[src/rtl/bch_pkg.sv]
// Shared constants for the BCH test path and the error injector FSM encoding.
//   BCH_N  - codeword length (bits)
//   BCH_K  - message length (bits)
//   BCH_LW - width of a bit-position index into a codeword
package bch_pkg;

    localparam int BCH_N  = 63;
    localparam int BCH_K  = 56;
    localparam int BCH_LW = 6;

    typedef enum logic [1:0] {
        IDLE   = 2'd0,
        INJECT = 2'd1,
        OUT    = 2'd2
    } state_t;

endpackage

[src/rtl/lfsr16.sv]
// Free-running 16-bit Galois LFSR, polynomial x^16+x^14+x^13+x^11+1.
// Ports:
//   clk   - clock
//   rst_n - async active-low reset, loads SEED
//   state - current LFSR contents
module lfsr16 #(
    parameter logic [15:0] SEED = 16'hACE1
) (
    input  logic        clk,
    input  logic        rst_n,
    output logic [15:0] state
);

    // Right-shifting Galois form: the bit shifted out of bit 0 is fed back
    // into the tap positions of the polynomial.
    localparam logic [15:0] TAPS = 16'hB400;

    always_ff @(posedge clk or negedge rst_n) begin
        if (!rst_n) begin
            state <= SEED;
        end else begin
            state <= {1'b0, state[15:1]} ^ (state[0] ? TAPS : 16'h0000);
        end
    end

endmodule

[src/rtl/err_inject.sv]
// Error injector: accepts a clean codeword, flips up to MAX_E bits at either
// configured or pseudo-random positions, and presents the corrupted word
// together with the applied error mask.
// Ports:
//   clk, rst_n          - clock, async active-low reset
//   in_valid/in_ready   - input handshake; in_data is the clean codeword
//   cfg_ne              - requested error count (clamped to MAX_E)
//   cfg_pos             - fixed positions, slot k at [k*LW +: LW]
//   cfg_rand            - 1 = random distinct positions, 0 = cfg_pos
//   out_valid/out_ready - output handshake
//   out_data, out_mask  - corrupted word and the pattern that was applied
//   out_err             - a fixed-mode position was outside the codeword
//
// state  | meaning
// IDLE   | ready for a word, latches data and config on in_valid
// INJECT | one slot (fixed) or one candidate (random) per cycle
// OUT    | result held until out_ready
module err_inject
    import bch_pkg::*;
#(
    parameter int          N     = BCH_N,
    parameter int          LW    = BCH_LW,
    parameter int          MAX_E = 3,
    parameter logic [15:0] SEED  = 16'hACE1
) (
    input  logic                clk,
    input  logic                rst_n,
    input  logic                in_valid,
    output logic                in_ready,
    input  logic [N-1:0]        in_data,
    input  logic [2:0]          cfg_ne,
    input  logic [MAX_E*LW-1:0] cfg_pos,
    input  logic                cfg_rand,
    output logic                out_valid,
    input  logic                out_ready,
    output logic [N-1:0]        out_data,
    output logic [N-1:0]        out_mask,
    output logic                out_err
);

    localparam logic [2:0]  MAX_E_C = 3'(MAX_E);
    localparam logic [LW:0] N_C     = (LW+1)'(N);

    state_t              state, state_n;
    logic [N-1:0]        data_r, data_n;
    logic [N-1:0]        mask_r, mask_n;
    logic [MAX_E*LW-1:0] pos_r, pos_n;
    logic                rand_r, rand_n;
    logic [2:0]          ne_r, ne_n;
    logic [2:0]          k_r, k_n;
    logic                err_r, err_n;

    logic [15:0]         lfsr_state;
    logic [LW-1:0]       cand;
    logic [LW-1:0]       pos_k;
    logic                last_slot;
    logic                unused_lfsr;

    lfsr16 #(.SEED(SEED)) u_lfsr (
        .clk   (clk),
        .rst_n (rst_n),
        .state (lfsr_state)
    );

    assign cand        = lfsr_state[LW-1:0];
    assign unused_lfsr = ^lfsr_state[15:LW];
    assign last_slot   = (k_r == ne_r - 3'd1);

    always_comb begin
        pos_k = '0;
        for (int s = 0; s < MAX_E; s++) begin
            if (k_r == 3'(s)) begin
                pos_k = pos_r[s*LW +: LW];
            end
        end
    end

    always_ff @(posedge clk or negedge rst_n) begin
        if (!rst_n) begin
            state  <= IDLE;
            data_r <= '0;
            mask_r <= '0;
            pos_r  <= '0;
            rand_r <= 1'b0;
            ne_r   <= '0;
            k_r    <= '0;
            err_r  <= 1'b0;
        end else begin
            state  <= state_n;
            data_r <= data_n;
            mask_r <= mask_n;
            pos_r  <= pos_n;
            rand_r <= rand_n;
            ne_r   <= ne_n;
            k_r    <= k_n;
            err_r  <= err_n;
        end
    end

    always_comb begin
        state_n = state;
        data_n  = data_r;
        mask_n  = mask_r;
        pos_n   = pos_r;
        rand_n  = rand_r;
        ne_n    = ne_r;
        k_n     = k_r;
        err_n   = err_r;
        case (state)
            IDLE: begin
                if (in_valid) begin
                    data_n  = in_data;
                    pos_n   = cfg_pos;
                    rand_n  = cfg_rand;
                    ne_n    = (cfg_ne > MAX_E_C) ? MAX_E_C : cfg_ne;
                    mask_n  = '0;
                    k_n     = '0;
                    err_n   = 1'b0;
                    state_n = (ne_n == 3'd0) ? OUT : INJECT;
                end
            end
            INJECT: begin
                if (!rand_r) begin
                    // Setting (not toggling) makes duplicate slots flip once.
                    if ({1'b0, pos_k} < N_C) begin
                        mask_n[pos_k] = 1'b1;
                    end else begin
                        err_n = 1'b1;
                    end
                    k_n = k_r + 3'd1;
                    if (last_slot) begin
                        state_n = OUT;
                    end
                end else if (({1'b0, cand} < N_C) && !mask_r[cand]) begin
                    // Rejecting out-of-range and already-set candidates
                    // guarantees exactly ne_r distinct flips.
                    mask_n[cand] = 1'b1;
                    k_n          = k_r + 3'd1;
                    if (last_slot) begin
                        state_n = OUT;
                    end
                end
            end
            OUT: begin
                if (out_ready) begin
                    state_n = IDLE;
                end
            end
            default: state_n = IDLE;
        endcase
    end

    assign in_ready  = (state == IDLE);
    assign out_valid = (state == OUT);
    assign out_data  = data_r ^ mask_r;
    assign out_mask  = mask_r;
    assign out_err   = err_r;

endmodule

[config.mk]
export PLATFORM = ihp-sg13g2
export DESIGN_NAME = err_inject
export DESIGN_NICKNAME = d
export VERILOG_FILES = /design/src/rtl/bch_pkg.sv /design/src/rtl/lfsr16.sv /design/src/rtl/err_inject.sv
export SDC_FILE = /design/constraint.sdc
export NUM_CORES = 1
export LEC_CHECK = 0
export BUFFER_PORTS_ARGS = -buffer_cell sg13g2_buf_2
export CAP_MARGIN = 10
export CORE_MARGIN = 25
export CORE_UTILIZATION = 38
export CTS_CLUSTER_SIZE = 4
export DETAILED_ROUTE_END_ITERATION = 8
export SLEW_MARGIN = 10
export SYNTH_ARGS = -nofsm -noshare
export SYNTH_HDL_FRONTEND = slang
export SYNTH_SLANG_ARGS = --single-unit
[constraint.sdc]
create_clock -name clk -period 2.15 [get_ports clk]
set_clock_uncertainty 0.1 [all_clocks]
set_input_delay 0.215 -clock clk [delete_from_list [all_inputs] [get_ports clk]]
set_output_delay 0.215 -clock clk [all_outputs]
set_load 0.02 [all_outputs]
Word level (Yosys, flattened, before mapping)

Cells that the tools add are included.

Bits in registers: 170
Input bits: 89
Output and inout bits: 129
Word-level logic and storage cells: 77

Reductions and logical operators: 13
Add/sub/neg operators: 2
Bitwise logic cells: 4
Magnitude comparators: 7
Mux-type cells: 31
Equality and inequality tests: 11

Operators by type and width:

| cell                                                                  | number |
|---|---|
| 63-bit 2-to-1 mux                                                     | 4 |
| 63-bit OR                                                             | 2 |
| 63-bit one-hot mux with 2 select lines                                | 1 |
| 63-bit bitwise XOR                                                    | 1 |
| 6-bit 2-to-1 mux                                                      | 3 |
| 16-bit 2-to-1 mux                                                     | 1 |
| 15-bit by 16-bit bitwise XOR with 16-bit output                       | 1 |
| 6-bit by 7-bit < comparator with 1-bit output, second input constant  | 2 |
| 1-bit demux with 6-bit select                                         | 2 |
| 6-bit by 1-bit >= comparator with 1-bit output, second input constant | 2 |
| 6-bit < comparator, second input constant                             | 2 |
| 2-bit 2-to-1 mux                                                      | 6 |
| 3-bit 2-to-1 mux                                                      | 4 |
| 4-bit AND reduction                                                   | 2 |
| 1-bit binary-select mux with 6-bit select                             | 1 |
| 3-bit logical NOT                                                     | 2 |
| 1-bit 2-to-1 mux                                                      | 6 |
| 2-bit inequality test, second input constant                          | 3 |
| 3-bit inequality test, second input constant                          | 2 |
| 2-bit one-hot mux with 3 select lines                                 | 1 |
| 3-bit one-hot mux with 2 select lines                                 | 1 |
| 3-bit AND reduction                                                   | 2 |
| 3-bit by 1-bit adder with 3-bit output, second input constant         | 1 |
| 3-bit by 1-bit equality test with 1-bit output, second input constant | 1 |
| other kinds (13)                                                      | 15 |

Longest topological paths before layout

Gate-level depths: netlist of the first run.

Depth in word-level cells: 12
Depth in mapped cells: 15
Mapped depth without buffers: 9

Hierarchy

Synthesis of the first run repeated with hierarchy kept, for this count alone.

Cells, all modules: 799
Area, all modules: 15949.4 um^2

By module, submodules not included:

| module     | seq. area each (um^2) | times used | area an instance (um^2) | cells each |
|---|---|---|---|---|
| err_inject | 7495.3                | 1          | 15062.2                 | 769 |
| lfsr16     | 783.8                 | 1          | 887.2                   | 30 |

Worst setup path after synthesis of the first run

Ideal clock, no wire load.

Path kind: reg2reg
Start: register u_lfsr.state[0]
End: register mask_r[21], in the netlist out_mask[21]
Setup slack: 0.278 ns
Required time: 1.920 ns
Setup time: 0.130 ns
Stages on the path, launching flop included: 15
Arrival: 1.642 ns
Clock period less this slack: 1.872 ns
Cell sequence: dfrbpq_1 buf_8 buf_16 mux2_1 mux4_1 a21oi_2 nor2b_1 or4_1 nor3_2 o21ai_1 buf_4 or3_1 buf_8 buf_16 o21ai_1

Longest elaborated chain between the ends: 8
Elaborated cells on any way between the ends: 16
Those cells by class: 3 x order compare; 1 x eq/ne; 7 x mux; 1 x bitwise; 4 x reduce/logical

RTL lines:

| what                                                                                                                                  | line              | source |
|---|---|---|
| start: declaration                                                                                                                    | lfsr16.sv:11      | `output logic [15:0] state` |
| start signal: assignment                                                                                                              | lfsr16.sv:22      | `state <= {1'b0, state[15:1]} ^ (state[0] ? TAPS : 16'h0000);` |
| 6-bit by 7-bit < comparator with 1-bit output (implied by the code) or 6-bit by 1-bit >= comparator with 1-bit output (tied branches) | err_inject.sv:137 | `mask_n[cand] = 1'b1;` |
| 1-bit logical AND (implied by the code)                                                                                               | err_inject.sv:137 |  |
| 1-bit 2-to-1 mux (implied by the code)                                                                                                | err_inject.sv:137 |  |
| 1-bit demux with 6-bit select                                                                                                         | err_inject.sv:137 |  |
| 63-bit OR (no line)                                                                                                                   | --                |  |
| 63-bit 2-to-1 mux                                                                                                                     | err_inject.sv:134 | `end else if (({1'b0, cand} < N_C) && !mask_r[cand]) begin` |
| 63-bit 2-to-1 mux                                                                                                                     | err_inject.sv:123 | `if (!rand_r) begin` |
| 63-bit one-hot mux with 2 select lines                                                                                                | err_inject.sv:109 | `case (state)` |
| end signal: assignment                                                                                                                | err_inject.sv:91  | `mask_r <= mask_n;` |
| end: declaration                                                                                                                      | err_inject.sv:46  | `logic [N-1:0] mask_r, mask_n;` |

Parallel ways exist; a longest one is shown, timed or not. The select of a mux whose other input is x is not followed.
A chain may end at the register's enable or synchronous reset.

Worst setup path after layout of the first run

Start: register u_lfsr.state[0]
End: register mask_r[24], in the netlist out_mask[24]

Same word-level chain as after synthesis.

==> results of run 1 <==
[area by class of cell]
class                           instances  area (sq um)
Clock inverter                          9          49.0
Inverter                               19           107
Sequential cell                       169          8280
Fill cell                            2243         19600
Timing Repair Buffer                  435          4440
Clock buffer                           49          1500
Multi-Input combinational cell        558          6600
[per-stage QoR]
step	instance area (sq um)	worst slack, ps	total power [mW]	instances	setup TNS [ps]
2_1_floorplan	15700	278	9.40	803	0
3_3_place_gp	17900	113	11.2	1088	0
3_5_place_dp	17900	46.2	11.2	1088	0
4_1_cts	20900	47.1	14.6	1233	0
5_1_grt	21000	-8.20	15.3	1239	-14.3
6_report	21000	115	14.6	1239	0
[flip-flops by register name, summed over array words and instances, names as in the netlist]
signal	flops
k_r	3
pos_r	18
rand_r	1
state	2
out_mask	63
ne_r	2
out_err	1
u_lfsr.state	16
data_r	63
[synthesized netlist by cell type, types with 2 or more instances]
cell type,instances
nand3_1,16
buf_2,10
or2_1,6
a22oi_1,79
or4_1,3
mux4_1,2
nand3b_1,8
buf_8,4
inv_2,2
o21ai_1,78
nand2_1,68
nand4_1,8
nand2b_1,16
nor3_1,15
mux2_1,94
nor2b_1,14
nor4_2,4
buf_1,33
a21o_1,12
a21oi_1,7
nor3_2,7
and2_1,21
buf_4,6
dfrbpq_1,169
nor2_2,7
nor2_1,15
xor2_1,65
or3_1,2
buf_16,4
inv_1,17
nor4_1,2
a221oi_1,4
[power by group through the flow]
stage                     clock network (mW)  registers (mW)  logic [mW]
final                                   3.25            6.56        4.79
after global routing                    3.44            6.69        5.19
after CTS                               3.30            6.58        4.74
after detailed placement                   0            6.61        4.63
after global placement                     0            6.60        4.57
after floorplan                            0            6.49        2.91
[cells by family (layout without fill, tap and decap cells)]
family                    Yosys count  after routing  synth area share (%)
muxes                              96             96                  11.4
xor gates and xnor gates           66             66                  6.11
and+or+nand+nor                   215            215                  12.7
AOI/OAI and AO/OA                 181            181                  11.8
buffers and inverters              76            512                  5.11
DFF                               169            169                  52.8
[tightest hold or removal path: stages]
cell and delay [ps]:
buf_2 60, nand2b_1 80, o21ai_1 50, nand2b_1 80
[what timing repair did]
action | CTS | global route
setup buffers | 0 | 6
hold buffers | 87 | 0
resized for setup | 0 | 18
setup endpoints to repair | 0 | 59
endpoints found under the hold margin | 85 | 0
[per-layer routing]
layer / vias up / share of wire, %
Metal1: 3865 / -
Metal2: 3561 / 49
Metal3: 232 / 47
Metal4: 10 / 3.3
Metal5: - / 0.12
[worst min-delay path by stage]
stage | slack [ps] | startpoint | cells after the start | end
final | 50 | out_ready | 4 | state[1]
after floorplan | 80 | u_lfsr.state[6] | 0 | u_lfsr.state[5]
after detailed placement | 90 | u_lfsr.state[9] | 0 | u_lfsr.state[8]
after CTS | 4 | out_ready | 4 | state[1]
after global placement | 80 | u_lfsr.state[9] | 0 | u_lfsr.state[8]
after global routing | 50 | out_ready | 4 | state[1]
==> metrics, run 1 <==
status=finished, violations left; failing checks=fanout limit; pins over their fanout limit=1; Sw Pwr=4.40 mW; DIE WIDTH=approximately 250 um; CTS Buf Count=49; syn_nets=892; count of final hold-check violations=0; vias per inst=6.19; wire length on Metal4=~1.4 mm; # diodes=0; Core Area=0.0406 sq mm; Metal3 WL=19.8 mm; R2R Path End=out_mask[24]; Metal2 usage=19.6%; FF+latch count, synth=169; Rel. slew slack=80.1%; Final Util=51.7%; First DRT Iteration DRCs=457; share of the synthesized area in the top cell type=52.8%; CTS tree=built; Max Clk Rate=between 0.4 and 0.5 GHz; Largest stage delay, worst path=230 ps; worst vdd ir=0.0128 V; critical path's top delay family=simple AND/OR/NAND/NOR gates; cell area after synthesis=0.0157 sq mm; Metal2 wire length=20.8 mm; Leakage=between 1000 and 1500 nW; internal power=10.2 mW; ranking of synthesized cells by area=dfrbpq_1 (53%), mux2_1 (11%), xor2_1 (6.0%); WP buf/inv=3; largest net degree at the start of global routing=17; number of global-route vias before repair=7,981; Synth Instances=803; crit path launch=u_lfsr.state[0]; Area growth syn-to-layout=33.9%; Max-Cap Viols=0; final worst-path cycle share=94.6%; Slew Limit Fails=0; Clk network pwr share=~22%; Synth Flop Type=dfrbpq_1; H-tree depth=5; Rows=53; first-pass GRT wire length=61.5 mm; n_taps=0; Final Wtd Congestion=0.554; Metal3 Resource Use GR=14.4%; vias=between 7,000 and 8,000; Comb pwr share=roughly a third; synth warn=1; commonest cells after routing, fill and taps aside=buf_2 (240), dfrbpq_1 (167), buf_1 (102); Startpoint Class=register; final hold slack=45.7 ps; Nets=1,321; Unique masters post-synth=37; worst hold path class=primary input to register; number of port buffers=217; Most Crowded Layer GR=Metal2; worst r2r path cells=12; Antenna Nets Post-Route=0; most common cell after layout, fill and taps aside=buf_2; Detailed Place HPWL=31.8 mm; critical path arrival=2180 ps; Reg-to-Reg Start=u_lfsr.state[0]; PwrDens=696 mW/mm^2; Metal4 GRT Util=0.232%; Die Area=0.0640 sq mm; drt pass-1 iters=5; post-synthesis sequential area ratio=52.8%; Sink Count=around 170; sw frac=a little under a third; post-synth top area cell=dfrbpq_1; drt total wl=~42 mm; final setup fails=0; chip height=253 um; cell count along the critical path=12; Req. time, crit path=between 2000 and 2500 ps; initial antenna violation count=0; GRT Residual Overflow=0; Flop pwr share=44.9%; CTS Root Cell=buf_8; CP Capture Type=register; reg2reg setup slack=120 ps; worst-margin pin slew=498 ps; Period minus WS final=~2000 ps; Setup crit end=out_mask[24]; syn avg cell area=19.5 sq um; later-pin clock latency in the skew report=380 ps; GRT Util Overall=8.42%; cell at the slowest stage of the critical path=or3_2; Initial Utilization=38.6%; proportion of layout cells with a drive suffix above 1=roughly a quarter; Longest Clk Path Bufs=3; cells along the critical path=buf_1 > mux2_1 > a221oi_1 > or4_1 > nand3_1 > or4_1 > nor3_2 > o21ai_1 > or3_2 > buf_4 > buf_4 > o21ai_1; clk slew on worst S/H paths=30 ps; post-DR wirelength/cell=33.9 um; IO Pins=218; crit path max fanout=7; critical path type=register to register; drt drc=0
(Power assumes the default switching activity.)
==> run 2: changes to the inputs <==
--- a/config.mk
+++ b/config.mk
@@ -5,6 +5,7 @@
 export SDC_FILE = /design/constraint.sdc
 export NUM_CORES = 1
 export LEC_CHECK = 0
+export ABC_AREA = 1
 export BUFFER_PORTS_ARGS = -buffer_cell sg13g2_buf_2
 export CAP_MARGIN = 10
 export CORE_MARGIN = 25
==> metrics, run 2 <==
Core Area=0.0436 sq mm (+7.5%); CTS Root Cell=buf_8; synth warn=1 (unchanged); area of the multi-input gates=0.00733 sq mm (+11%); final setup fails=0 (unchanged); worst hold path class=primary input to register; Sink Count=169 (unchanged); synth cell count leaders=nand2_1 (222), dfrbpq_1 (169), mux2_1 (81); largest net degree at the start of global routing=17 (unchanged); Leakage=1510 nW (+9.2%); chip height=261 um (+2.9%); wire length on Metal4=1.48 mm (+5.0%); cell area after layout=0.0220 sq mm (+4.9%); post-synth top area cell=dfrbpq_1; fillers=2,455 (+9.5%); Rows=55 (+3.8%); drt drc=0 (unchanged); reg2reg setup slack=140 ps (+30 ps); Final Wtd Congestion=0.551 (-0.45%); Metal2 wire length=21.8 mm (+5.1%); top-count cell post-synth=nand2_1; Nets=1,522 (+15%); Max Clk Rate=0.498 GHz (+1.4%); GRT Residual Overflow=0 (unchanged); first-pass GRT wire length=65.5 mm (+6.6%); syn avg cell area=16.7 sq um (-15%); count of final hold-check violations=0 (unchanged); ranking of synthesized cells by area=dfrbpq_1 (49%), nand2_1 (9.6%), mux2_1 (8.7%); worst vdd ir=0.0146 V (+15%); initial antenna violation count=0 (unchanged); FF+latch count, synth=169 (unchanged); n_taps=0 (unchanged); Req. time, crit path=2300 ps (about the same); crit path max fanout=8 (+1); clk slew on worst S/H paths=30 ps (about the same); First DRT Iteration DRCs=482 (+5.5%); CTS Buf Count=49 (unchanged); Synth Flop Type=dfrbpq_1; number of port buffers=217 (unchanged); vias=8,446 (+10%); Die Area=0.0679 sq mm (+6.0%); vias per inst=5.87 (-5.2%); H-tree depth=5 (unchanged); GRT Util Overall=8.47% (+0.049 points); number of global-route vias before repair=8,694 (+8.9%); RSZ-0062 raised after global routing=false; Startpoint Class=register; post-synthesis sequential area ratio=49.2% (-3.7 points); commonest cells after routing, fill and taps aside=buf_2 (237), nand2_1 (222), dfrbpq_1 (169); Metal3 WL=21.2 mm (+7.0%); final worst-path cycle share=93.3% (-1.3 points); Period minus WS final=2010 ps (-28.4 ps); syn_nets=1,099 (+23%); share of the synthesized area in the top cell type=49.2% (-3.7 points); Longest Clk Path Bufs=3 (unchanged); PwrDens=675 mW/mm^2 (-3.0%); failing checks=fanout limit; Unique masters post-synth=30 (-19%); status=finished, violations left; later-pin clock latency in the skew report=370 ps (about the same); Synth Instances=1,010 (+26%); # diodes=0 (unchanged); proportion of layout cells with a drive suffix above 1=24.1% (-1.8 points); DIE WIDTH=261 um (+2.9%); most common cell after layout, fill and taps aside=buf_2; Area after DPL=0.0190 sq mm (+6.4%); Initial Utilization=38.6% (about the same); Detailed Place HPWL=34.5 mm (+8.4%); cell area after synthesis=0.0168 sq mm (+7.4%); Area growth syn-to-layout=30.8%; CP Capture Type=register; Max-Cap Viols=0 (unchanged); pins over their fanout limit=1 (unchanged); Slew Limit Fails=0 (unchanged); Rel. slew slack=83.5% (+3.4 points); setup TNS=0 ps (unchanged); post-DR wirelength/cell=30.9 um (-8.8%); drt pass-1 iters=5 (unchanged); Top Metal Used=Metal5; Antenna Nets Post-Route=0 (unchanged); IO Pins=218 (unchanged); critical path type=register to register; drt total wl=44.6 mm (+5.9%); register area=0.00828 sq mm (about the same); worst-margin pin slew=413 ps (-84.5 ps); CTS tree=built; critical path arrival=2150 ps (-30 ps)
==> run 2: repair_timing <==
action,in CTS,in global routing
hold endpoints to repair,86,0
hold buffers,87,0
setup endpoints to repair,0,12
setup buffers,0,0
gates resized for setup,0,3
==> run 2: critical path, stage by stage (launching register included) <==
cell and delay (ps):
dfrbpq_1 260, buf_1 170, nor3_2 60, buf_2 140, nand2_1 60, nand2_1 50
nor2_1 60, nand2_1 50, nand2_1 50, nand2_1 80, nor2_1 70, nand2_1 80
nand2_2 50, nand2_2 80, nor2b_1 130, buf_8 120, buf_2 130, nand2b_1 80
nand2_1 50
==> run 2: power by group <==
part / switching [mW] / internal, mW
logic: 2.86 / 2.19
clock network: 1.06 / 2.22
registers: 0.719 / 5.82
total: 4.64 / 10.2
==> run 2: final timing paths <==
| kind | endpoint | from | cells past startpoint |
|---|---|---|---|
| min in group asynchronous | data_r[22] | rst_n | 2 |
| worst max register to register | out_mask[27] | u_lfsr.state[2] | 18 |
| worst min-delay path | state[0] | in_valid | 5 |
| worst max-delay path | out_mask[27] | u_lfsr.state[2] | 18 |
| worst min register to register | u_lfsr.state[8] | u_lfsr.state[9] | 0 |
| max in group asynchronous | data_r[54] | rst_n | 5 |
==> run 2: per-layer routing <==
metal   global-route usage, %  up-vias
Metal1                      -     4320
Metal2                   19.7     3897
Metal3                   14.6      225
Metal4                 0.0566        4
Metal5                      0        -
==> run 2: cell families (layout without fill, tap and decap cells) <==
| kind of cell | count (synthesis) | in the layout | synth area share [%] |
|---|---|---|---|
| simple gates | 431 | 431 | 21.7 |
| flops | 169 | 169 | 49.2 |
| buf+inv | 139 | 569 | 7.27 |
| compound gates | 122 | 122 | 7.31 |
| mux | 81 | 81 | 8.73 |
| xor+xnor | 68 | 68 | 5.86 |
==> run 2: area by class of cell <==
class	instances	area share, %
Timing Repair Buffer	425	19.8
Multi-Input combinational cell	702	33.3
Clock buffer	49	6.83
Sequential cell	169	37.6
Inverter	86	2.26
Clock inverter	9	0.223
==> run 2: through the flow <==
| step | instances | hold slack (ps) | worst slack, ps | power [mW] | utilization [%] |
|---|---|---|---|---|---|
| 2_1_floorplan | 1010 | 83.6 | 524 | 9.62 | - |
| 3_3_place_gp | 1295 | 85.9 | 200 | 11.5 | 43.7 |
| 3_5_place_dp | 1295 | 84.2 | 166 | 11.5 | 43.7 |
| 4_1_cts | 1440 | 34.2 | 159 | 14.9 | 50.5 |
| 5_1_grt | 1440 | 66.0 | 2.03 | 15.6 | 50.5 |
| 6_report | 1440 | 55.1 | 144 | 14.9 | 50.5 |
